This run uses the IHP SG13G2 PDK with a modified .lib file. The gates' delay, capacitance and power values were changed, so the results differ from those of the original IHP SG13G2. The other PDK files (.lef, .gds, wire RC) are unchanged.

==> src/rtl/imem_loader.sv <==
// imem_loader: fills instruction memory from a byte stream.
//
// The stream starts with a 16-bit word count N (MSB first). N big-endian
// 32-bit words follow and are written to consecutive im addresses starting
// at BASE_ADDR. The core is held in reset through cpu_rst_f until the whole
// image has been written.
//
// Build option: define IMEM_LOADER_CKSUM_EN to expect one trailing checksum
// byte, the 8-bit sum of all data bytes. A mismatch aborts the load.
//
// state    | meaning
// ---------+--------------------------------------------------------------
// S_IDLE   | out of reset, nothing loaded, core held in reset
// S_HDR_HI | waiting for word-count MSB
// S_HDR_LO | waiting for word-count LSB, then range check
// S_DATA   | collecting the four bytes of the current word
// S_WRITE  | one-cycle im write of the assembled word, stream paused
// S_CKSUM  | waiting for checksum byte (checksum build only)
// S_DONE   | image loaded, core released
// S_ERR    | load aborted, core held in reset

module imem_loader #(
  parameter int ADDR_W    = 16,
  parameter int BASE_ADDR = 0,
  parameter int MAX_WORDS = 1024
) (
  input  logic              CLK,
  input  logic              RST_F,
  input  logic              load_start,
  input  logic              byte_valid,
  input  logic [7:0]        byte_data,
  output logic              byte_ready,
  output logic              im_we,
  output logic [ADDR_W-1:0] im_waddr,
  output logic [31:0]       im_wdata,
  output logic              cpu_rst_f,
  output logic              busy,
  output logic              done,
  output logic              err
);

  typedef enum logic [2:0] {
    S_IDLE   = 3'd0,
    S_HDR_HI = 3'd1,
    S_HDR_LO = 3'd2,
    S_DATA   = 3'd3,
    S_WRITE  = 3'd4,
    S_DONE   = 3'd5,
    S_ERR    = 3'd6
`ifdef IMEM_LOADER_CKSUM_EN
    , S_CKSUM = 3'd7
`endif
  } state_t;

  localparam logic [16:0]       MAX_N = 17'(MAX_WORDS);
  localparam logic [ADDR_W-1:0] BASE  = ADDR_W'(BASE_ADDR);

  state_t state_q, state_d;

  logic [15:0] n_q, n_d;
  logic [15:0] idx_q, idx_d;
  logic [1:0]  bcnt_q, bcnt_d;
  logic [31:0] word_q, word_d;
`ifdef IMEM_LOADER_CKSUM_EN
  logic [7:0]  sum_q, sum_d;
`endif

  logic              byte_ready_q, byte_ready_d;
  logic              im_we_q, im_we_d;
  logic [ADDR_W-1:0] im_waddr_q, im_waddr_d;
  logic [31:0]       im_wdata_q, im_wdata_d;
  logic              cpu_rst_f_q, cpu_rst_f_d;
  logic              busy_q, busy_d;
  logic              done_q, done_d;
  logic              err_q, err_d;

  logic        xfer;
  logic        start;
  logic        last_word;
  logic [15:0] n_full;

  // A byte moves only when the registered ready is high; no combinational path
  // from byte_valid back to byte_ready.
  assign xfer      = byte_valid & byte_ready_q;
  assign start     = load_start &
                     ((state_q == S_IDLE) || (state_q == S_DONE) || (state_q == S_ERR));
  assign n_full    = {n_q[15:8], byte_data};
  assign last_word = ((idx_q + 16'd1) == n_q);

  // State register.
  always_ff @(posedge CLK or negedge RST_F) begin
    if (!RST_F) state_q <= S_IDLE;
    else        state_q <= state_d;
  end

  // Next-state logic; every stream state simply waits while no byte arrives.
  always_comb begin
    state_d = state_q;
    case (state_q)
      S_IDLE, S_DONE, S_ERR: begin
        if (start) state_d = S_HDR_HI;
      end
      S_HDR_HI: begin
        if (xfer) state_d = S_HDR_LO;
      end
      S_HDR_LO: begin
        if (xfer) begin
          if ({1'b0, n_full} > MAX_N) begin
            state_d = S_ERR;
          end else if (n_full == 16'd0) begin
`ifdef IMEM_LOADER_CKSUM_EN
            state_d = S_CKSUM;
`else
            state_d = S_DONE;
`endif
          end else begin
            state_d = S_DATA;
          end
        end
      end
      S_DATA: begin
        if (xfer && (bcnt_q == 2'd3)) state_d = S_WRITE;
      end
      S_WRITE: begin
        if (last_word) begin
`ifdef IMEM_LOADER_CKSUM_EN
          state_d = S_CKSUM;
`else
          state_d = S_DONE;
`endif
        end else begin
          state_d = S_DATA;
        end
      end
`ifdef IMEM_LOADER_CKSUM_EN
      S_CKSUM: begin
        if (xfer) state_d = (byte_data == sum_q) ? S_DONE : S_ERR;
      end
`endif
      default: state_d = S_IDLE;
    endcase
  end

  // Header capture, word assembly, word index and running checksum.
  always_comb begin
    n_d    = n_q;
    idx_d  = idx_q;
    bcnt_d = bcnt_q;
    word_d = word_q;
`ifdef IMEM_LOADER_CKSUM_EN
    sum_d  = sum_q;
`endif
    if (start) begin
      n_d    = 16'd0;
      idx_d  = 16'd0;
      bcnt_d = 2'd0;
`ifdef IMEM_LOADER_CKSUM_EN
      sum_d  = 8'd0;
`endif
    end
    case (state_q)
      S_HDR_HI: begin
        if (xfer) n_d = {byte_data, n_q[7:0]};
      end
      S_HDR_LO: begin
        if (xfer) n_d = n_full;
      end
      S_DATA: begin
        if (xfer) begin
          word_d = {word_q[23:0], byte_data};
          bcnt_d = bcnt_q + 2'd1;
`ifdef IMEM_LOADER_CKSUM_EN
          sum_d  = sum_q + byte_data;
`endif
        end
      end
      S_WRITE: begin
        idx_d = idx_q + 16'd1;
      end
      default: ;
    endcase
  end

  // Outputs are decoded from the next state so they line up with the state
  // register once flopped.
  always_comb begin
    byte_ready_d = 1'b0;
    im_we_d      = 1'b0;
    im_waddr_d   = im_waddr_q;
    im_wdata_d   = im_wdata_q;
    cpu_rst_f_d  = 1'b0;
    busy_d       = 1'b0;
    done_d       = 1'b0;
    err_d        = 1'b0;
    case (state_d)
      S_HDR_HI, S_HDR_LO, S_DATA: begin
        byte_ready_d = 1'b1;
        busy_d       = 1'b1;
      end
`ifdef IMEM_LOADER_CKSUM_EN
      S_CKSUM: begin
        byte_ready_d = 1'b1;
        busy_d       = 1'b1;
      end
`endif
      S_WRITE: begin
        busy_d     = 1'b1;
        im_we_d    = 1'b1;
        im_waddr_d = BASE + ADDR_W'(idx_q);
        im_wdata_d = word_d;
      end
      S_DONE: begin
        done_d      = 1'b1;
        cpu_rst_f_d = 1'b1;
      end
      S_ERR: begin
        err_d = 1'b1;
      end
      default: ;
    endcase
  end

  // Datapath and output registers.
  always_ff @(posedge CLK or negedge RST_F) begin
    if (!RST_F) begin
      n_q          <= 16'd0;
      idx_q        <= 16'd0;
      bcnt_q       <= 2'd0;
      word_q       <= 32'd0;
`ifdef IMEM_LOADER_CKSUM_EN
      sum_q        <= 8'd0;
`endif
      byte_ready_q <= 1'b0;
      im_we_q      <= 1'b0;
      im_waddr_q   <= '0;
      im_wdata_q   <= 32'd0;
      cpu_rst_f_q  <= 1'b0;
      busy_q       <= 1'b0;
      done_q       <= 1'b0;
      err_q        <= 1'b0;
    end else begin
      n_q          <= n_d;
      idx_q        <= idx_d;
      bcnt_q       <= bcnt_d;
      word_q       <= word_d;
`ifdef IMEM_LOADER_CKSUM_EN
      sum_q        <= sum_d;
`endif
      byte_ready_q <= byte_ready_d;
      im_we_q      <= im_we_d;
      im_waddr_q   <= im_waddr_d;
      im_wdata_q   <= im_wdata_d;
      cpu_rst_f_q  <= cpu_rst_f_d;
      busy_q       <= busy_d;
      done_q       <= done_d;
      err_q        <= err_d;
    end
  end

  assign byte_ready = byte_ready_q;
  assign im_we      = im_we_q;
  assign im_waddr   = im_waddr_q;
  assign im_wdata   = im_wdata_q;
  assign cpu_rst_f  = cpu_rst_f_q;
  assign busy       = busy_q;
  assign done       = done_q;
  assign err        = err_q;

endmodule
==> config.mk <==
export PLATFORM = ihp-sg13g2
export DESIGN_NAME = imem_loader
export DESIGN_NICKNAME = d
export VERILOG_FILES = /design/src/rtl/imem_loader.sv
export SDC_FILE = /design/constraint.sdc
export NUM_CORES = 1
export LEC_CHECK = 0
export BUFFER_PORTS_ARGS = -buffer_cell sg13g2_buf_4
export CAP_MARGIN = 20
export CORE_ASPECT_RATIO = 1.5
export CORE_MARGIN = 24
export CORE_UTILIZATION = 52
export CTS_CLUSTER_DIAMETER = 40
export DETAILED_ROUTE_END_ITERATION = 16
export LIB_FILES = /design/modified/sg13g2_stdcell_typ_1p20V_25C.lib
export PLACE_DENSITY = 0.75
export SLEW_MARGIN = 20
export SYNTH_ARGS = -nofsm -noshare
export SYNTH_HDL_FRONTEND = slang
export SYNTH_SLANG_ARGS = --single-unit
==> constraint.sdc <==
create_clock -name CLK -period 1.5 [get_ports CLK]
set_clock_uncertainty 0.1 [all_clocks]
set_input_delay 0.225 -clock CLK [delete_from_list [all_inputs] [get_ports CLK]]
set_output_delay 0.225 -clock CLK [all_outputs]
set_load 0.005 [all_outputs]
==> ihp-sg13g2_excerpts/config.mk <==
# From ihp-sg13g2/config.mk (excerpt)
# A value set with ?= is a default, which the design's own settings replace.
export DONT_USE_CELLS += \
sg13g2_lgcp_1 \
sg13g2_sighold \
sg13g2_slgcp_1 \
sg13g2_dfrbp_2
export IO_PLACER_V ?= Metal2
export IO_PLACER_H ?= Metal3
export CORE_MARGIN ?= 17.5
export PLACE_DENSITY ?= 0.65
export MIN_ROUTING_LAYER    ?= Metal2
export MAX_ROUTING_LAYER    ?= Metal5
==> ihp-sg13g2_excerpts/tech.lef <==
# From ihp-sg13g2/lef/sg13g2_tech.lef (excerpt)
LAYER Metal2
  TYPE ROUTING ;
  DIRECTION VERTICAL ;
  PITCH 0.48 ;
  WIDTH 0.20 ;
END Metal2
LAYER Metal3
  TYPE ROUTING ;
  DIRECTION HORIZONTAL ;
  PITCH 0.42 ;
  WIDTH 0.20 ;
END Metal3
LAYER Metal4
  TYPE ROUTING ;
  DIRECTION VERTICAL ;
  PITCH 0.48 ;
  WIDTH 0.20 ;
END Metal4
LAYER Metal5
  TYPE ROUTING ;
  DIRECTION HORIZONTAL ;
  PITCH 0.42 ;
  WIDTH 0.20 ;
END Metal5
# From ihp-sg13g2/lef/sg13g2_stdcell.lef (excerpt)
SITE CoreSite
  CLASS CORE ;
  SIZE 0.48 BY 3.78 ;
END CoreSite
==> ihp-sg13g2_excerpts/setRC.tcl <==
# From ihp-sg13g2/setRC.tcl (excerpt)
# kohm/um and pF/um, for estimates until the routed wires are extracted.
set_layer_rc -layer Metal2 -resistance 2.53519E-03 -capacitance 1.69121E-04
set_layer_rc -layer Metal3 -resistance 1.54329E-03 -capacitance 1.82832E-04
set_layer_rc -layer Metal4 -resistance 6.31424E-04 -capacitance 1.66454E-04
set_layer_rc -layer Metal5 -resistance 6.84051E-04 -capacitance 8.57431E-05
set_wire_rc -signal -resistance 2.07259E-03 -capacitance 1.73072E-04
set_wire_rc -clock -resistance 2.48603E-03 -capacitance 1.44812E-04
==> ihp-sg13g2_excerpts/modified/cells.lib <==
/* modified .lib (not the original values) */
/* An excerpt, not the whole library; the values are the modified ones that the flow read. Cells:
   for some kinds of gate, the type with the most instances after synthesis of run 1. It also covers
   part of the worst setup path after synthesis of run 1. Some of that path's arcs have their delay
   table, with only the index points near the path's slews and loads. Where several tables fit an
   arc's edges, the slowest sets its delay; tables that set no delay on this path are left out. The
   other tables are samples, cut to their first index points. Other cells, attributes and tables are
   omitted. */
/* /design/modified/sg13g2_stdcell_typ_1p20V_25C.lib (modified) */
library (sg13g2_stdcell_typ_1p20V_25C) {
  delay_model : table_lookup;
  capacitive_load_unit (1,pf);
  leakage_power_unit : "1pW";
  time_unit : "1ns";
  voltage_unit : "1V";
  nom_voltage : 1.2;
  power_lut_template (POWER_7x7ds1) {
    variable_1 : input_transition_time;
    variable_2 : total_output_net_capacitance;
  }
  lu_table_template (TIMING_DELAY_7x7ds1) {
    variable_1 : input_net_transition;
    variable_2 : total_output_net_capacitance;
  }
  power_lut_template (passive_POWER_7x1ds1) {
    variable_1 : input_transition_time;
  }
  cell (sg13g2_a21o_2) {
    area : 14.5152;
    pin (X) {
      direction : "output";
      function : "((A1*A2)+B1)";
      timing () {
        related_pin : "A1";
        timing_sense : positive_unate;
        timing_type : combinational;
        when : "!B1";
        cell_rise (TIMING_DELAY_7x7ds1) {
          index_1 ("0.0186, 0.0966, 0.174");
          index_2 ("0.001, 0.0468");
          values ( \
            "0.0699621, 0.132631", \
            "0.100449, 0.163595", \
            "0.122537, 0.186844" \
          );
        }
      }
    }
    pin (A1) {
      direction : "input";
      capacitance : 0.0025219;
    }
    pin (A2) {
      direction : "input";
      capacitance : 0.00251637;
    }
    pin (B1) {
      direction : "input";
      capacitance : 0.00239122;
    }
  }
  cell (sg13g2_a21oi_1) {
    area : 9.072;
    cell_leakage_power : 323.97;
    pin (Y) {
      direction : "output";
      function : "!((A1*A2)+B1)";
    }
    pin (A1) {
      direction : "input";
      capacitance : 0.00262211;
    }
    pin (A2) {
      direction : "input";
      capacitance : 0.00265306;
    }
    pin (B1) {
      direction : "input";
      capacitance : 0.00250411;
    }
  }
  cell (sg13g2_and2_1) {
    area : 9.072;
    cell_leakage_power : 397.693;
    pin (X) {
      direction : "output";
      function : "(A*B)";
      timing () {
        related_pin : "B";
        timing_sense : positive_unate;
        timing_type : combinational;
        cell_rise (TIMING_DELAY_7x7ds1) {
          index_1 ("0.0186, 0.0966, 0.174");
          index_2 ("0.001, 0.0234, 0.039");
          values ( \
            "0.0921237, 0.181619, 0.238286", \
            "0.132317, 0.222838, 0.279578", \
            "0.159718, 0.251797, 0.308611" \
          );
        }
      }
    }
    pin (A) {
      direction : "input";
      capacitance : 0.00195777;
    }
    pin (B) {
      direction : "input";
      capacitance : 0.00195281;
    }
  }
  cell (sg13g2_and4_1) {
    area : 14.5152;
    pin (X) {
      direction : "output";
      function : "(A*B*C*D)";
      timing () {
        related_pin : "B";
        timing_sense : positive_unate;
        timing_type : combinational;
        cell_rise (TIMING_DELAY_7x7ds1) {
          index_1 ("0.0186, 0.0966, 0.174");
          index_2 ("0.001, 0.0234");
          values ( \
            "0.165858, 0.274036", \
            "0.20416, 0.312709", \
            "0.234728, 0.345176" \
          );
        }
      }
    }
    pin (A) {
      direction : "input";
      capacitance : 0.00182472;
    }
    pin (B) {
      direction : "input";
      capacitance : 0.00192176;
    }
    pin (C) {
      direction : "input";
      capacitance : 0.00191822;
    }
    pin (D) {
      direction : "input";
      capacitance : 0.00192435;
    }
  }
  cell (sg13g2_buf_1) {
    area : 7.2576;
    cell_leakage_power : 173.198;
    pin (X) {
      direction : "output";
      function : "A";
    }
    pin (A) {
      direction : "input";
      capacitance : 0.00185598;
    }
  }
  cell (sg13g2_buf_8) {
    area : 23.5872;
    pin (X) {
      direction : "output";
      function : "A";
      timing () {
        related_pin : "A";
        timing_sense : positive_unate;
        timing_type : combinational;
        cell_rise (TIMING_DELAY_7x7ds1) {
          index_1 ("0.0186, 0.0966, 0.174");
          index_2 ("0.001, 0.1872");
          values ( \
            "0.0530769, 0.122275", \
            "0.0889946, 0.15931", \
            "0.112362, 0.184543" \
          );
        }
      }
    }
    pin (A) {
      direction : "input";
      capacitance : 0.00702394;
    }
  }
  cell (sg13g2_dfrbpq_1) {
    area : 48.9888;
    cell_leakage_power : 1102.71;
    pin (Q) {
      direction : "output";
      function : "IQ";
      timing () {
        related_pin : "CLK";
        timing_sense : non_unate;
        timing_type : rising_edge;
        cell_rise (TIMING_DELAY_7x7ds1) {
          index_1 ("0.0186, 0.0966");
          index_2 ("0.001, 0.0234");
          values ( \
            "0.126613, 0.17946", \
            "0.157045, 0.210359" \
          );
        }
      }
    }
    pin (CLK) {
      direction : "input";
      capacitance : 0.00282507;
      internal_power () {
        rise_power (passive_POWER_7x1ds1) {
          index_1 ("0.0186, 0.0966");
          values ( \
            "0.0108259, 0.0104473" \
          );
        }
      }
    }
    pin (D) {
      direction : "input";
      capacitance : 0.00144801;
    }
    pin (RESET_B) {
      direction : "input";
      capacitance : 0.00518839;
    }
    ff (IQ,IQN) {
      clear : "RESET_B'";
      clocked_on : "CLK";
      next_state : "D";
    }
  }
  cell (sg13g2_inv_1) {
    area : 5.4432;
    cell_leakage_power : 142.387;
    pin (Y) {
      direction : "output";
      function : "!(A)";
      timing () {
        related_pin : "A";
        timing_sense : negative_unate;
        timing_type : combinational;
        cell_rise (TIMING_DELAY_7x7ds1) {
          index_1 ("0.0186, 0.0966");
          index_2 ("0.001, 0.0234, 0.039");
          values ( \
            "0.0203591, 0.0840479, 0.126856", \
            "0.0394351, 0.126105, 0.170619" \
          );
        }
      }
    }
    pin (A) {
      direction : "input";
      capacitance : 0.00312552;
    }
  }
  cell (sg13g2_mux2_1) {
    area : 18.144;
    cell_leakage_power : 384.289;
    pin (X) {
      direction : "output";
      function : "(!S*A0)+(S*A1)";
      timing () {
        related_pin : "A0";
        timing_sense : positive_unate;
        timing_type : combinational;
        cell_rise (TIMING_DELAY_7x7ds1) {
          index_1 ("0.0186, 0.0966");
          index_2 ("0.001, 0.0234, 0.039");
          values ( \
            "0.0590995, 0.111927, 0.145133", \
            "0.0856657, 0.138743, 0.172021" \
          );
        }
      }
      internal_power () {
        related_pin : "S";
        rise_power (POWER_7x7ds1) {
          index_1 ("0.0186, 0.0966");
          index_2 ("0.001, 0.0234, 0.039");
          values ( \
            "0.00707988, 0.00737675, 0.0073982", \
            "0.00700864, 0.00729045, 0.007336" \
          );
        }
      }
    }
    pin (A0) {
      direction : "input";
      capacitance : 0.00208541;
    }
    pin (A1) {
      direction : "input";
      capacitance : 0.00216346;
    }
    pin (S) {
      direction : "input";
      capacitance : 0.00378773;
    }
  }
  cell (sg13g2_nand2_1) {
    area : 7.2576;
    cell_leakage_power : 189.302;
    pin (Y) {
      direction : "output";
      function : "!(A*B)";
    }
    pin (A) {
      direction : "input";
      capacitance : 0.00277049;
    }
    pin (B) {
      direction : "input";
      capacitance : 0.002859;
    }
  }
  cell (sg13g2_nand4_1) {
    area : 10.8864;
    pin (Y) {
      direction : "output";
      function : "!(A*B*C*D)";
      timing () {
        related_pin : "C";
        timing_sense : negative_unate;
        timing_type : combinational;
        cell_rise (TIMING_DELAY_7x7ds1) {
          index_1 ("0.0966, 0.174");
          index_2 ("0.001, 0.0234");
          values ( \
            "0.0737466, 0.161415", \
            "0.0944036, 0.202201" \
          );
        }
      }
    }
    pin (A) {
      direction : "input";
      capacitance : 0.00275619;
    }
    pin (B) {
      direction : "input";
      capacitance : 0.00288993;
    }
    pin (C) {
      direction : "input";
      capacitance : 0.00290791;
    }
    pin (D) {
      direction : "input";
      capacitance : 0.00287937;
    }
  }
  cell (sg13g2_nor2_1) {
    area : 7.2576;
    cell_leakage_power : 156.725;
    pin (Y) {
      direction : "output";
      function : "!(A+B)";
    }
    pin (A) {
      direction : "input";
      capacitance : 0.0031319;
    }
    pin (B) {
      direction : "input";
      capacitance : 0.00300663;
    }
  }
  cell (sg13g2_nor4_2) {
    area : 21.7728;
    pin (Y) {
      direction : "output";
      function : "!(A+B+C+D)";
      timing () {
        related_pin : "B";
        timing_sense : negative_unate;
        timing_type : combinational;
        cell_rise (TIMING_DELAY_7x7ds1) {
          index_1 ("0.0186, 0.0966");
          index_2 ("0.001, 0.0468");
          values ( \
            "0.0872496, 0.312591", \
            "0.108053, 0.334485" \
          );
        }
      }
    }
    pin (A) {
      direction : "input";
      capacitance : 0.00593165;
    }
    pin (B) {
      direction : "input";
      capacitance : 0.00588867;
    }
    pin (C) {
      direction : "input";
      capacitance : 0.00584222;
    }
    pin (D) {
      direction : "input";
      capacitance : 0.00569999;
    }
  }
  cell (sg13g2_o21ai_1) {
    area : 9.072;
    cell_leakage_power : 338.129;
    pin (Y) {
      direction : "output";
      function : "!((A1+A2)*B1)";
      timing () {
        related_pin : "A1";
        timing_sense : negative_unate;
        timing_type : combinational;
        cell_rise (TIMING_DELAY_7x7ds1) {
          index_1 ("0.0186, 0.0966, 0.174");
          index_2 ("0.001, 0.0234, 0.039");
          values ( \
            "0.0681783, 0.2281, 0.337604", \
            "0.0972553, 0.261153, 0.370945", \
            "0.116162, 0.28944, 0.399635" \
          );
        }
      }
      internal_power () {
        related_pin : "B1";
        rise_power (POWER_7x7ds1) {
          index_1 ("0.0186, 0.0966, 0.174");
          index_2 ("0.001, 0.0234");
          values ( \
            "0.00176066, 0.00229458", \
            "0.00160122, 0.0020492", \
            "0.00175537, 0.00189881" \
          );
        }
      }
    }
    pin (A1) {
      direction : "input";
      capacitance : 0.00249495;
    }
    pin (A2) {
      direction : "input";
      capacitance : 0.00247204;
    }
    pin (B1) {
      direction : "input";
      capacitance : 0.00237513;
    }
  }
  cell (sg13g2_or4_1) {
    area : 14.5152;
    cell_leakage_power : 367.363;
    pin (X) {
      direction : "output";
      function : "(A+B+C+D)";
      timing () {
        related_pin : "A";
        timing_sense : positive_unate;
        timing_type : combinational;
        cell_rise (TIMING_DELAY_7x7ds1) {
          index_1 ("0.0186, 0.0966");
          index_2 ("0.001, 0.0234");
          values ( \
            "0.0493115, 0.100149", \
            "0.0807599, 0.131486" \
          );
        }
      }
    }
    pin (A) {
      direction : "input";
      capacitance : 0.00271724;
    }
    pin (B) {
      direction : "input";
      capacitance : 0.00262201;
    }
    pin (C) {
      direction : "input";
      capacitance : 0.00258761;
    }
    pin (D) {
      direction : "input";
      capacitance : 0.0025014;
    }
  }
  cell (sg13g2_xnor2_1) {
    area : 14.5152;
    cell_leakage_power : 354.476;
    pin (Y) {
      direction : "output";
      function : "!(A^B)";
      timing () {
        related_pin : "A";
        timing_sense : non_unate;
        timing_type : combinational;
        cell_rise (TIMING_DELAY_7x7ds1) {
          index_1 ("0.0186, 0.0966, 0.174");
          index_2 ("0.001, 0.0234");
          values ( \
            "0.0565719, 0.193872", \
            "0.0852153, 0.227326", \
            "0.103009, 0.256222" \
          );
        }
      }
    }
    pin (A) {
      direction : "input";
      capacitance : 0.00550935;
    }
    pin (B) {
      direction : "input";
      capacitance : 0.00498654;
    }
  }
}
# results with the modified .lib
### Yosys cells after proc, flatten, opt, wreduce, memory -nomap -nowiden

Index checks and enable logic that the tools add are counted.
Widths: inputs -> output; s select.

| storage, ports and cells | value |
|---|---|
| flip-flop bits (word level) | 122 |
| bits in latches | 0 |
| RAM bits | 0 |
| memory bits (read-only) | 0 |
| input port bits | 12 |
| output and inout port bits | 54 |
| word-level logic and storage cells | 67 |
| memories | 0 |

| operators by class | value |
|---|---|
| add/subtract/negate cells | 2 |
| $mul | 0 |
| div/mod/pow operators | 0 |
| order comparisons | 1 |
| equal/unequal tests | 16 |
| shifts and indexed selects | 0 |
| multiplexer cells | 24 |
| bitwise gates (word level) | 2 |
| reduce and logical (&&, ||, !) cells | 9 |

Operators by type and width:

| kind | count |
|---|---|
| $mux 16 | 5 |
| $mux 32 | 2 |
| $pmux 16 s2 | 1 |
| $mux 3 | 7 |
| $eq 3x3->1 const B | 6 |
| $add 16x1->16 const B | 1 |
| $eq 16x16->1 | 1 |
| $gt 16x11->1 const B | 1 |
| $logic_not 16->1 | 1 |
| $pmux 3 s5 | 1 |
| $eq 3x2->1 const B | 4 |
| $eq 3x1->1 const B | 2 |
| $mux 2 | 3 |
| $reduce_or 3->1 | 2 |
| $mux 1 | 5 |
| $ne 2x2->1 const B | 2 |
| $reduce_or 4->1 | 1 |
| $logic_not 3->1 | 1 |
| $add 2x1->2 const B | 1 |
| $and 1x1->1 | 2 |
| $eq 2x2->1 const B | 1 |
| $logic_or 1x1->1 | 2 |
| $reduce_bool 2->1 | 1 |
| $logic_and 1x1->1 | 1 |

### Longest topological paths before layout

Gate-level depths: netlist of run 1.

| logic depth | value |
|---|---|
| depth after elaboration | 9 |
| gate-level depth with buffers | 11 |
| gate-level depth less buffers | 7 |

### Least setup slack after synthesis of run 1

OpenSTA, ideal clock, no wires.

| path | value |
|---|---|
| path type | register to register |
| from | register idx_q[8] |
| to | register done_q, in the netlist done |
| setup time | 0.096 ns |
| data arrival time | 1.256 ns |
| data required time | 1.304 ns |
| path slack | 0.048 ns |
| cell stages (with the launch flop) | 10 |
| buffers on the path | 2 |
| period minus slack after synthesis | 1.452 ns |
| cells stage by stage | dfrbpq_1 -> buf_8 -> nand4_1 -> buf_4 -> nor4_2 -> nand4_1 -> nand4_1 -> and4_1 -> a21o_2 -> and2_1 |

| on the way | value |
|---|---|
| cells in the longest elaborated chain, start to end | 6 |

RTL lines:

| what | RTL line | text |
|---|---|---|
| start: declaration | 61 | `logic [15:0] idx_q, idx_d;` |
| start signal: assignment | 243 | `idx_q <= idx_d;` |
| $add 16x1->16 | 88 | `assign last_word = ((idx_q + 16'd1) == n_q);` |
| $eq 16x16->1 | 88 |  |
| $mux 3 | 125 | `if (last_word) begin` |
| $pmux 3 s5 | 99 | `case (state_q)` |
| net state_d[2] | 58 | `state_t state_q, state_d;` |
| $eq 3x3->1 | n/a |  |
| $mux 1 | n/a |  |
| net cpu_rst_f_d | 72 | `logic cpu_rst_f_q, cpu_rst_f_d;` |
| end signal: assignment | 255 | `done_q <= done_d;` |
| end: declaration | 74 | `logic done_q, done_d;` |

The timed path passes the listed nets, and every way through them passes these cells.
A chain may end at the register's enable or synchronous reset.

### Final worst setup path of run 1

| path | value |
|---|---|
| from | register idx_q[3] |
| to | register done_q, in the netlist done |

The elaborated chain is that of the path after synthesis.

### Use of the excerpt's cells after synthesis of run 1

Instances and area:

| cell type | count | area (sq um) |
|---|---|---|
| dfrbpq_1 | 122 | 5976.6 |
| mux2_1 | 87 | 1578.5 |
| nand2_1 | 49 | 355.6 |
| o21ai_1 | 47 | 426.4 |
| buf_1 | 29 | 210.5 |
| a21oi_1 | 24 | 217.7 |
| nor2_1 | 21 | 152.4 |
| xnor2_1 | 11 | 159.7 |
| inv_1 | 9 | 49.0 |
| nand4_1 | 8 | 87.1 |
| buf_8 | 7 | 165.1 |
| and2_1 | 7 | 63.5 |
| or4_1 | 5 | 72.6 |
| nor4_2 | 1 | 21.8 |
| a21o_2 | 1 | 14.5 |
| and4_1 | 1 | 14.5 |
| types not in the excerpt (14) | 76 | 774.7 |
| all cells | 505 | 10340.2 |

### Cell delays on the worst setup path before layout of run 1

OpenSTA, ideal clock, no wires.

| start of the path | value |
|---|---|
| path type | register to register |
| clock arrival at the launching flip-flop | 0.0000 ns |

Arc by arc:

| cell type | pins | transitions | input transition (ns) | fanout | output load (pF) | cell delay (ns) |
|---|---|---|---|---|---|---|
| dfrbpq_1 | CLK->Q | rise->rise | 0.0000 | 1 | 0.0071 | 0.1338 |
| buf_8 | A->X | rise->rise | 0.0330 | 5 | 0.0157 | 0.0652 |
| nand4_1 | D->Y | rise->fall | 0.0210 | 1 | 0.0029 | 0.1128 |
| buf_4 | A->X | fall->fall | 0.0815 | 5 | 0.0175 | 0.0989 |
| nor4_2 | B->Y | fall->rise | 0.0288 | 8 | 0.0228 | 0.1975 |
| nand4_1 | C->Y | rise->fall | 0.2082 | 1 | 0.0028 | 0.1645 |
| nand4_1 | C->Y | fall->rise | 0.0979 | 1 | 0.0020 | 0.0778 |
| and4_1 | B->X | rise->rise | 0.0518 | 3 | 0.0078 | 0.2149 |
| a21o_2 | A1->X | rise->rise | 0.0745 | 2 | 0.0034 | 0.0952 |
| and2_1 | B->X | rise->rise | 0.0222 | 1 | 0.0014 | 0.0957 |

| at the end point | value |
|---|---|
| data arrival time | 1.2562 ns |
| data required time | 1.3045 ns |
| path slack | 0.0482 ns |

# results with the modified .lib
==> results of run 1 <==
-- power by group --
group	switching, mW	total (mW)	internal (mW)
Combinational	1.07	2.14	1.07
Sequential	0.488	6.45	5.96
Clock	1.19	2.93	1.74
-- state kept, by name, indices dropped and copies added (netlist names), 2 cells and up --
signal    flops
state_q       3
n_q          16
idx_q        16
word_q       32
im_waddr     16
im_wdata     32
bcnt_q        2
-- stage by stage --
| stage | setup slack (ns) | instances | instance area (µm²) | power, mW |
|---|---|---|---|---|
| finish | 0.0477 | 670 | 13200 | 11.5 |
| global route | -0.0530 | 670 | 13200 | 12.1 |
| CTS | 0.00189 | 665 | 13100 | 11.5 |
| detailed placement | 0.00579 | 600 | 11400 | 8.50 |
| global placement | 0.0256 | 600 | 11400 | 8.38 |
| floorplan | 0.0482 | 505 | 10300 | 7.58 |
-- layer usage --
layer	GRT usage [%]	part of all wire [%]	vias to the layer above
Metal2	22.4	56	2033
Metal1	-	-	2168
Metal3	11.0	39	127
Metal4	0	4.2	0
Metal5	0	0	-
-- critical path: stages, from the launching register on --
cell and delay (ns):
dfrbpq_2 0.18, nand3_1 0.14, nor4_2 0.16, buf_2 0.12, or4_1 0.07, nand4_1 0.16, and4_2 0.21, a21o_2 0.12
and2_1 0.09
-- final timing paths --
kind	cells past startpoint	end	startpoint	slack, ns
max	8	done	idx_q[3]	0.05
min	1	n_q[9]	RST_F	0.006
max reg2reg	8	done	idx_q[3]	0.05
min reg2reg	1	im_waddr[1]	im_waddr[1]	0.14
max in group asynchronous	3	word_q[3]	RST_F	0.79
min in group CLK	1	im_waddr[1]	im_waddr[1]	0.14
-- layout make-up --
type | count | area [µm²]
Inverter | 9 | 49.0
Fill cell | 814 | 6310
Multi-Input combinational cell | 329 | 3890
Clock buffer | 55 | 1590
Sequential cell | 122 | 5990
Timing Repair Buffer | 155 | 1690
-- cells in the mapped netlist (all sizes together) --
master	number	area, µm²
a21o	7	90.7
and4	1	14.5
inv	9	49.0
nand3	14	127
and2	7	63.5
nor3	10	90.7
nand2	49	356
nor2b	6	54.4
nor4	6	76.2
a21oi	24	218
a22oi	1	10.8
or4	5	72.6
o21ai	47	426
nand2b	11	99.8
and3	2	25.4
nand3b	2	25.4
or2	4	36.3
a221oi	1	14.5
dfrbpq	122	5980
buf	45	463
nand4	8	87.1
xor2	5	72.6
xnor2	11	160
mux2	87	1580
nor2	21	152
-- placed cells by master, fill, tap and decap left out, types with 2 or more instances in the layout --
master / count
a21oi_1: 24
dfrbpq_1: 116
nand3b_1: 2
nand3_1: 14
buf_2: 10
a21o_1: 6
nor2_1: 20
buf_8: 33
dfrbpq_2: 6
nand2_1: 49
and2_1: 7
xnor2_1: 11
or4_1: 5
nor2b_1: 6
nor3_2: 3
and3_1: 2
xor2_1: 5
nand2b_1: 11
buf_4: 71
mux2_1: 87
nor4_1: 4
buf_1: 72
buf_16: 16
o21ai_1: 47
or2_1: 3
nand4_1: 8
dlygate4sd3_1: 8
nor4_2: 2
nor3_1: 7
inv_1: 9
-- kinds of logic (layout without fill, tap and decap cells) --
| kind of cell | count (synthesis) | after routing |
|---|---|---|
| AOI/OAI and AO/OA | 80 | 80 |
| xor gates and xnor gates | 16 | 16 |
| buffers and inverters | 54 | 219 |
| DFF | 122 | 122 |
| muxes | 87 | 87 |
| and+or+nand+nor | 146 | 146 |
-- repair_timing --
item,CTS,global route
resized for setup,2,13
pin swaps,1,8
setup buffers,2,6
cloned,0,0
hold buffers,8,0
endpoints found under the hold margin,20,0
setup endpoints to repair,1,3
==> impl_metrics.json, run 1 <==
{
  "yosysUniqueCellTypes": 30,
  "nets": 678,
  "maxCapViolations": 0,
  "synth.avg_cell_area_um2": 20.5,
  "antennaDiodeCount": 0,
  "dr.pass1.iters": 4,
  "synth_simple_gate_area_share_pct": 12.4,
  "htreeDepth": 5,
  "wl_mm": 20.9,
  "violations": "fanout limit",
  "route.metal4.wl_um": 872,
  "dieWidth_um": 163,
  "core_mm2": 0.0195,
  "grt_max_degree": 17,
  "grtUsageTotal_pct": 8.04,
  "metal3_wirelength_mm": 8.22,
  "grt_pass1_wl_mm": 32.2,
  "ys_seq_area_share_pct": 57.8,
  "crit_path_max_fanout": 7,
  "synthMuxAreaShare_pct": 15.3,
  "drive_gt1_share_pct": 21.6,
  "port_buffers": 65,
  "yosys_warnings": 1,
  "drtIter0Drc": 286,
  "clk_latency_ns": 0.32,
  "via_count": 4328,
  "syn-num-nets": 517,
  "ios": 66,
  "cp.required_ns": 1.62,
  "max_slew_margin_pct": 90.4,
  "dieArea_mm2": 0.0360,
  "crit_path_start_kind": "register",
  "hold_ws_ns": 0.00645,
  "hold_violations": 0,
  "critical_path_arrival_ns": 1.57,
  "fmax_mhz": 689,
  "ant_nets": 0,
  "ys_seq_elements": 122,
  "min_period_ns": 1.45,
  "drcViolationCount": 0,
  "ir_worst_vdd_mv": 10.0,
  "setup_viol": 0,
  "syn_area_mm2": 0.0103,
  "gp_congestion": 0.511,
  "grt_pass1_vias": 4451,
  "root_buffer": "buf_8",
  "leakage_nw": 882,
  "status": "finished with violations",
  "vias_per_cell": 6.46,
  "worstSetupEndpointType": "register",
  "dp_hpwl_mm": 14.2,
  "power_density_mw_per_mm2": 872,
  "fp-row-count": 45,
  "crit_type": "reg -> reg",
  "worst_pin_slew_ns": 0.240,
  "synth_comb_area_leader": "multiplexers",
  "die_h_um": 221,
  "holdCritPathClass": "in -> async",
  "tapCellCount": 0,
  "fin_util_pct": 67.7,
  "slew_violations": 0,
  "path_clk_slew_ns": 0.02,
  "drt-metal2-wl_mm": 11.8,
  "area_growth_pct": 27.7,
  "wl_per_cell_um": 31.1,
  "netlist_instances": 505,
  "synth-xor-area-share_pct": 2.25,
  "antenna_found_initial": 0,
  "finalCritPeriodShare_pct": 96.8,
  "clock-sinks": 122,
  "cts_max_path_buffers": 3,
  "numCtsBuffers": 49,
  "synth_compound_area_share_pct": 7.35,
  "cts_tree": "built",
  "grt_overflow": 0,
  "start_util_pct": 53.0,
  "drv_fanout": 1,
  "finalSetupTns_ns": 0
}
(Power assumes the default switching activity.)
==> inputs of run 2 (changes only) <==
- CORE_MARGIN: 24 -> 25
- REMOVE_ABC_BUFFERS: unset -> 1
# results with the modified .lib
==> run 2 against run 1 <==
The flow finishes with violations (fanout limit, setup timing). First-iteration DRC count fell by 36%. Fmax fell by 3.7%. Non-clock buffer count grew 2. Highest routed layer unchanged. Flip-flop and latch count unchanged. Clock power is essentially flat. Design area fell by 0.12%. Count of clock-buffer cells in the layout unchanged.
==> impl_metrics.json, run 2 (synthesis gave the netlist of run 1 again) <==
{
  "status": "finished with violations",
  "violations": "fanout limit, setup timing",
  "leakage_nw": 856,
  "core_mm2": 0.0194,
  "maxCapViolations": 0,
  "antennaDiodeCount": 0,
  "r2r_start": "idx_q[8]",
  "grt_max_degree": 17,
  "final_common_cell": "dfrbpq_1",
  "grt_pass1_wl_mm": 30.0,
  "dp_hpwl_mm": 14.1,
  "worst_pin_slew_ns": 0.237,
  "grtUsageTotal_pct": 7.31,
  "dr.pass1.iters": 4,
  "holdCritPathClass": "in -> async",
  "nets": 680,
  "dieWidth_um": 165,
  "wl_mm": 19.4,
  "hold_violations": 0,
  "ir_worst_vdd_mv": 9.56,
  "root_buffer": "buf_8",
  "num-fill-cells": 863,
  "finalCritPeriodShare_pct": 101,
  "drv_fanout": 1,
  "area_growth_pct": 27.6,
  "path_clk_slew_ns": 0.02,
  "crit_path_start": "idx_q[8]",
  "ios": 66,
  "port_buffers": 65,
  "crit_path_start_kind": "register",
  "critPathSlowestCell": "and4_2",
  "grt_pass1_vias": 4382,
  "worstSetupEndpointType": "register",
  "setup_viol": 1,
  "max_slew_margin_pct": 90.5,
  "drive_gt1_share_pct": 20.4,
  "antenna_found_initial": 0,
  "layout_setup_ws_ns": -0.00752,
  "tapCellCount": 0,
  "min_period_ns": 1.51,
  "power_density_mw_per_mm2": 862,
  "fmax_mhz": 663,
  "slew_violations": 0,
  "clk_latency_ns": 0.32,
  "instances_no_fill": 672,
  "start_util_pct": 53.2,
  "vias_per_cell": 6.40,
  "wl_per_cell_um": 28.9,
  "cpLargestDelayFamily": "simple AND/OR/NAND/NOR gates",
  "clock-sinks": 122,
  "worst-path-buf-inv": 3,
  "drtIter0Drc": 183,
  "crit_type": "reg -> reg",
  "drcViolationCount": 0,
  "ant_nets": 0,
  "mostFrequentLayoutCells": "dfrbpq_1, mux2_1, buf_1",
  "p_total_mw": 11.4,
  "cp.required_ns": 1.62,
  "grt_overflow": 0,
  "htreeDepth": 5,
  "critPathMaxStageDelay_ns": 0.21,
  "cp_cell_sequence": "nand4_1, buf_1, nor4_2, buf_2, buf_1, or4_1, nand4_1, and4_2, a21o_2, and2_1",
  "die_h_um": 223,
  "cts_tree": "built",
  "via_count": 4302,
  "fp-row-count": 45,
  "dieArea_mm2": 0.0368,
  "crit_path_max_fanout": 6,
  "numCtsBuffers": 49,
  "fin_util_pct": 67.9,
  "numPlacedInstances": 603,
  "gp_congestion": 0.495,
  "cts_max_path_buffers": 3,
  "critical_path_arrival_ns": 1.63
}
[run 2: changes by cell type in the layout (fill, tap and decap cells not counted), sizes merged]
cell,before,now
buf,202,204
[run 2: stage by stage]
step / setup WS [ns] / hold slack (ns) / setup TNS, ns / instance area [µm²]
floorplan: -0.910 / 0.131 / -50.41 / 9880
global placement: 0.0387 / 0.139 / 0 / 11400
detailed placement: -0.0310 / 0.140 / -0.0310 / 11400
CTS: 0.0228 / 0.102 / 0 / 13100
global route: -0.0669 / 0.0961 / -0.126 / 13200
finish: -0.00752 / 0.119 / -0.00752 / 13200
[run 2: final timing paths]
check	to	slack, ns	depth (start not counted)
min	word_q[5]	0.12	2
max in group asynchronous	n_q[5]	0.84	3
max	done	-0.008	10
min reg2reg	im_wdata[22]	0.14	1
min in group CLK	im_wdata[22]	0.14	1
max reg2reg	done	-0.008	10
[run 2: layer usage]
metal   GRT usage (%)  routed length [µm]  vias up
Metal4          0.247                 761        0
Metal1              -                   -     2170
Metal5              0                   0        -
Metal3           10.2                7600      129
Metal2           19.9               11000     2003
[run 2: repair_timing]
item | in CTS | in global routing
gates cloned | 0 | 0
setup buffers | 0 | 6
hold buffers | 8 | 0
endpoints found under the setup margin | 1 | 3
hold endpoints to repair | 23 | 0
pin swaps | 1 | 6
gates resized for setup | 1 | 6
[run 2: cell type report]
cell class / instances / area [µm²] / share of cell area (%)
Timing Repair Buffer: 157 / 1700 / 12.9
Clock buffer: 55 / 1590 / 12.1
Multi-Input combinational cell: 329 / 3870 / 29.3
Sequential cell: 122 / 5980 / 45.3
Inverter: 9 / 49.0 / 0.371
[run 2: report_power, final]
part	switching, mW	internal (mW)
combinational	1.02	1.07
sequential	0.424	5.96
clock	1.16	1.74
total	2.61	8.77
[run 2: worst reg2reg max path, stage delays in order, from the launching register on]
cell and delay, ns:
dfrbpq_2 0.16, nand4_1 0.12, buf_1 0.11, nor4_2 0.13, buf_2 0.12, buf_1 0.07, or4_1 0.06, nand4_1 0.13
and4_2 0.21, a21o_2 0.11, and2_1 0.09
==> inputs of run 3 (changes only) <==
- SKIP_CTS_REPAIR_TIMING: unset -> 1
# results with the modified .lib
==> run 3 against run 2 <==
The run ends with fanout limit unresolved. Power barely moved. Cell count rose by 0.15%. Largest power group unchanged. Fmax rose by 1.1%. Non-clock buffer count rose by 1. Sequential power barely moved. Die area did not move. Via count fell by 0.23%. Register-to-register slack improved by 0.02 ns. Utilization rose by 0.093 points.
==> impl_metrics.json, run 3 (synthesis gave the netlist of run 1 again) <==
{
  "port_buffers": 65,
  "metal3_wirelength_mm": 7.59,
  "dieArea_mm2": 0.0368,
  "ant_nets": 0,
  "rrSetupSlack_ns": 0.008,
  "finalSetupTns_ns": 0,
  "clk_latency_ns": 0.32,
  "area_growth_pct": 27.7,
  "nets": 681,
  "cts_max_path_buffers": 3,
  "drv_fanout": 1,
  "cp_cell_sequence": "nand4_1, buf_1, nor4_2, buf_2, buf_1, or4_1, nand4_1, and4_2, a21o_2, and2_1",
  "grt_max_degree": 17,
  "cts_tree": "built",
  "crit_path_max_fanout": 6,
  "crit_path_start": "idx_q[8]",
  "drive_gt1_share_pct": 19.9,
  "antennaDiodeCount": 0,
  "power_density_mw_per_mm2": 862,
  "antenna_found_initial": 0,
  "root_buffer": "buf_8",
  "mostFrequentLayoutCells": "dfrbpq_1, mux2_1, buf_1",
  "gp_congestion": 0.495,
  "route.metal4.wl_um": 959,
  "max_slew_margin_pct": 90.6,
  "worst_pin_slew_ns": 0.235,
  "wl_mm": 19.3,
  "ios": 66,
  "grt_overflow": 0,
  "crit_path_start_kind": "register",
  "final_common_cell": "dfrbpq_1",
  "dr.pass1.iters": 4,
  "min_period_ns": 1.49,
  "fp-row-count": 45,
  "setup_viol": 0,
  "reg2reg_depth": 10,
  "critical_path_arrival_ns": 1.62,
  "crit_type": "reg -> reg",
  "leakage_nw": 853,
  "dp_hpwl_mm": 14.1,
  "holdCritPathClass": "in -> async",
  "hold_violations": 0,
  "grt_pass1_vias": 4345,
  "numCtsBuffers": 49,
  "critPathSlowestCell": "and4_2",
  "grtUsageTotal_pct": 7.21,
  "fmax_mhz": 670,
  "status": "finished with violations",
  "dieWidth_um": 165,
  "vias_per_cell": 6.38,
  "maxCapViolations": 0,
  "timing.rr.end": "done",
  "p_total_mw": 11.4,
  "path_clk_slew_ns": 0.02,
  "critPathMaxStageDelay_ns": 0.20,
  "worst-path-buf-inv": 3,
  "slew_violations": 0,
  "die_h_um": 223,
  "ir_worst_vdd_mv": 9.97,
  "finalCritPeriodShare_pct": 99.4,
  "cp_num_cells": 10,
  "drtIter0Drc": 196,
  "crit_end": "done",
  "start_util_pct": 53.2,
  "via_count": 4292,
  "wl_per_cell_um": 28.7,
  "core_mm2": 0.0194,
  "drt-metal2-wl_mm": 10.8,
  "clock-sinks": 122,
  "htreeDepth": 5,
  "worstSetupEndpointType": "register",
  "drcViolationCount": 0,
  "cp.required_ns": 1.63,
  "tapCellCount": 0,
  "r2r_start": "idx_q[8]",
  "grt_pass1_wl_mm": 29.6,
  "violations": "fanout limit",
  "cpLargestDelayFamily": "simple AND/OR/NAND/NOR gates"
}
[run 3: through the flow]
step	cells	util (%)	hold WS [ns]	area, µm²	setup WS, ns
3_3_place_gp	603	58.7	0.139	11400	0.0387
5_1_grt	673	68.0	0.0961	13200	-0.0641
2_1_floorplan	460	-	0.131	9880	-0.910
4_1_cts	658	66.8	-0.0323	13000	-0.0229
3_5_place_dp	603	58.7	0.140	11400	-0.0310
6_report	673	68.0	0.112	13200	0.00827
[run 3: routing by layer]
layer	track usage, %	vias up	part of all wire [%]
Metal5	0	-	0
Metal4	0.186	0	5.0
Metal3	10.1	143	39
Metal2	19.6	1971	56
Metal1	-	2178	-
[run 3: worst reg2reg max path, stage by stage, from the launching register on]
cell and delay [ns]:
dfrbpq_1 0.17, nand4_1 0.11, buf_1 0.11, nor4_2 0.13
buf_2 0.12, buf_1 0.07, or4_1 0.06, nand4_1 0.13
and4_2 0.20, a21o_2 0.11, and2_1 0.09
[run 3: worst min-delay path by stage]
stage | startpoint | to | slack (ns) | depth (start not counted)
after detailed placement | im_waddr[5] | im_waddr[5] | 0.14 | 1
after global routing | RST_F | word_q[5] | 0.1 | 2
after floorplan | word_q[24] | word_q[24] | 0.13 | 1
after global placement | word_q[31] | word_q[31] | 0.14 | 1
final | RST_F | word_q[5] | 0.11 | 2
after CTS | byte_data[4] | n_q[12] | -0.03 | 3
[run 3: power by group]
| group | switching [mW] | total [mW] | internal, mW |
|---|---|---|---|
| clock network | 1.16 | 2.90 | 1.74 |
| logic | 1.03 | 2.10 | 1.07 |
| registers | 0.427 | 6.38 | 5.95 |
| total | 2.61 | 11.4 | 8.77 |
[run 3: area by class of cell]
| class | count | area [µm²] |
|---|---|---|
| fillers | 869 | 6220 |
| flip-flops and latches | 122 | 5980 |
| multi-input cells | 329 | 3860 |
| repair buffers | 158 | 1730 |
| clock buffers | 55 | 1590 |
| inverters | 9 | 49.0 |
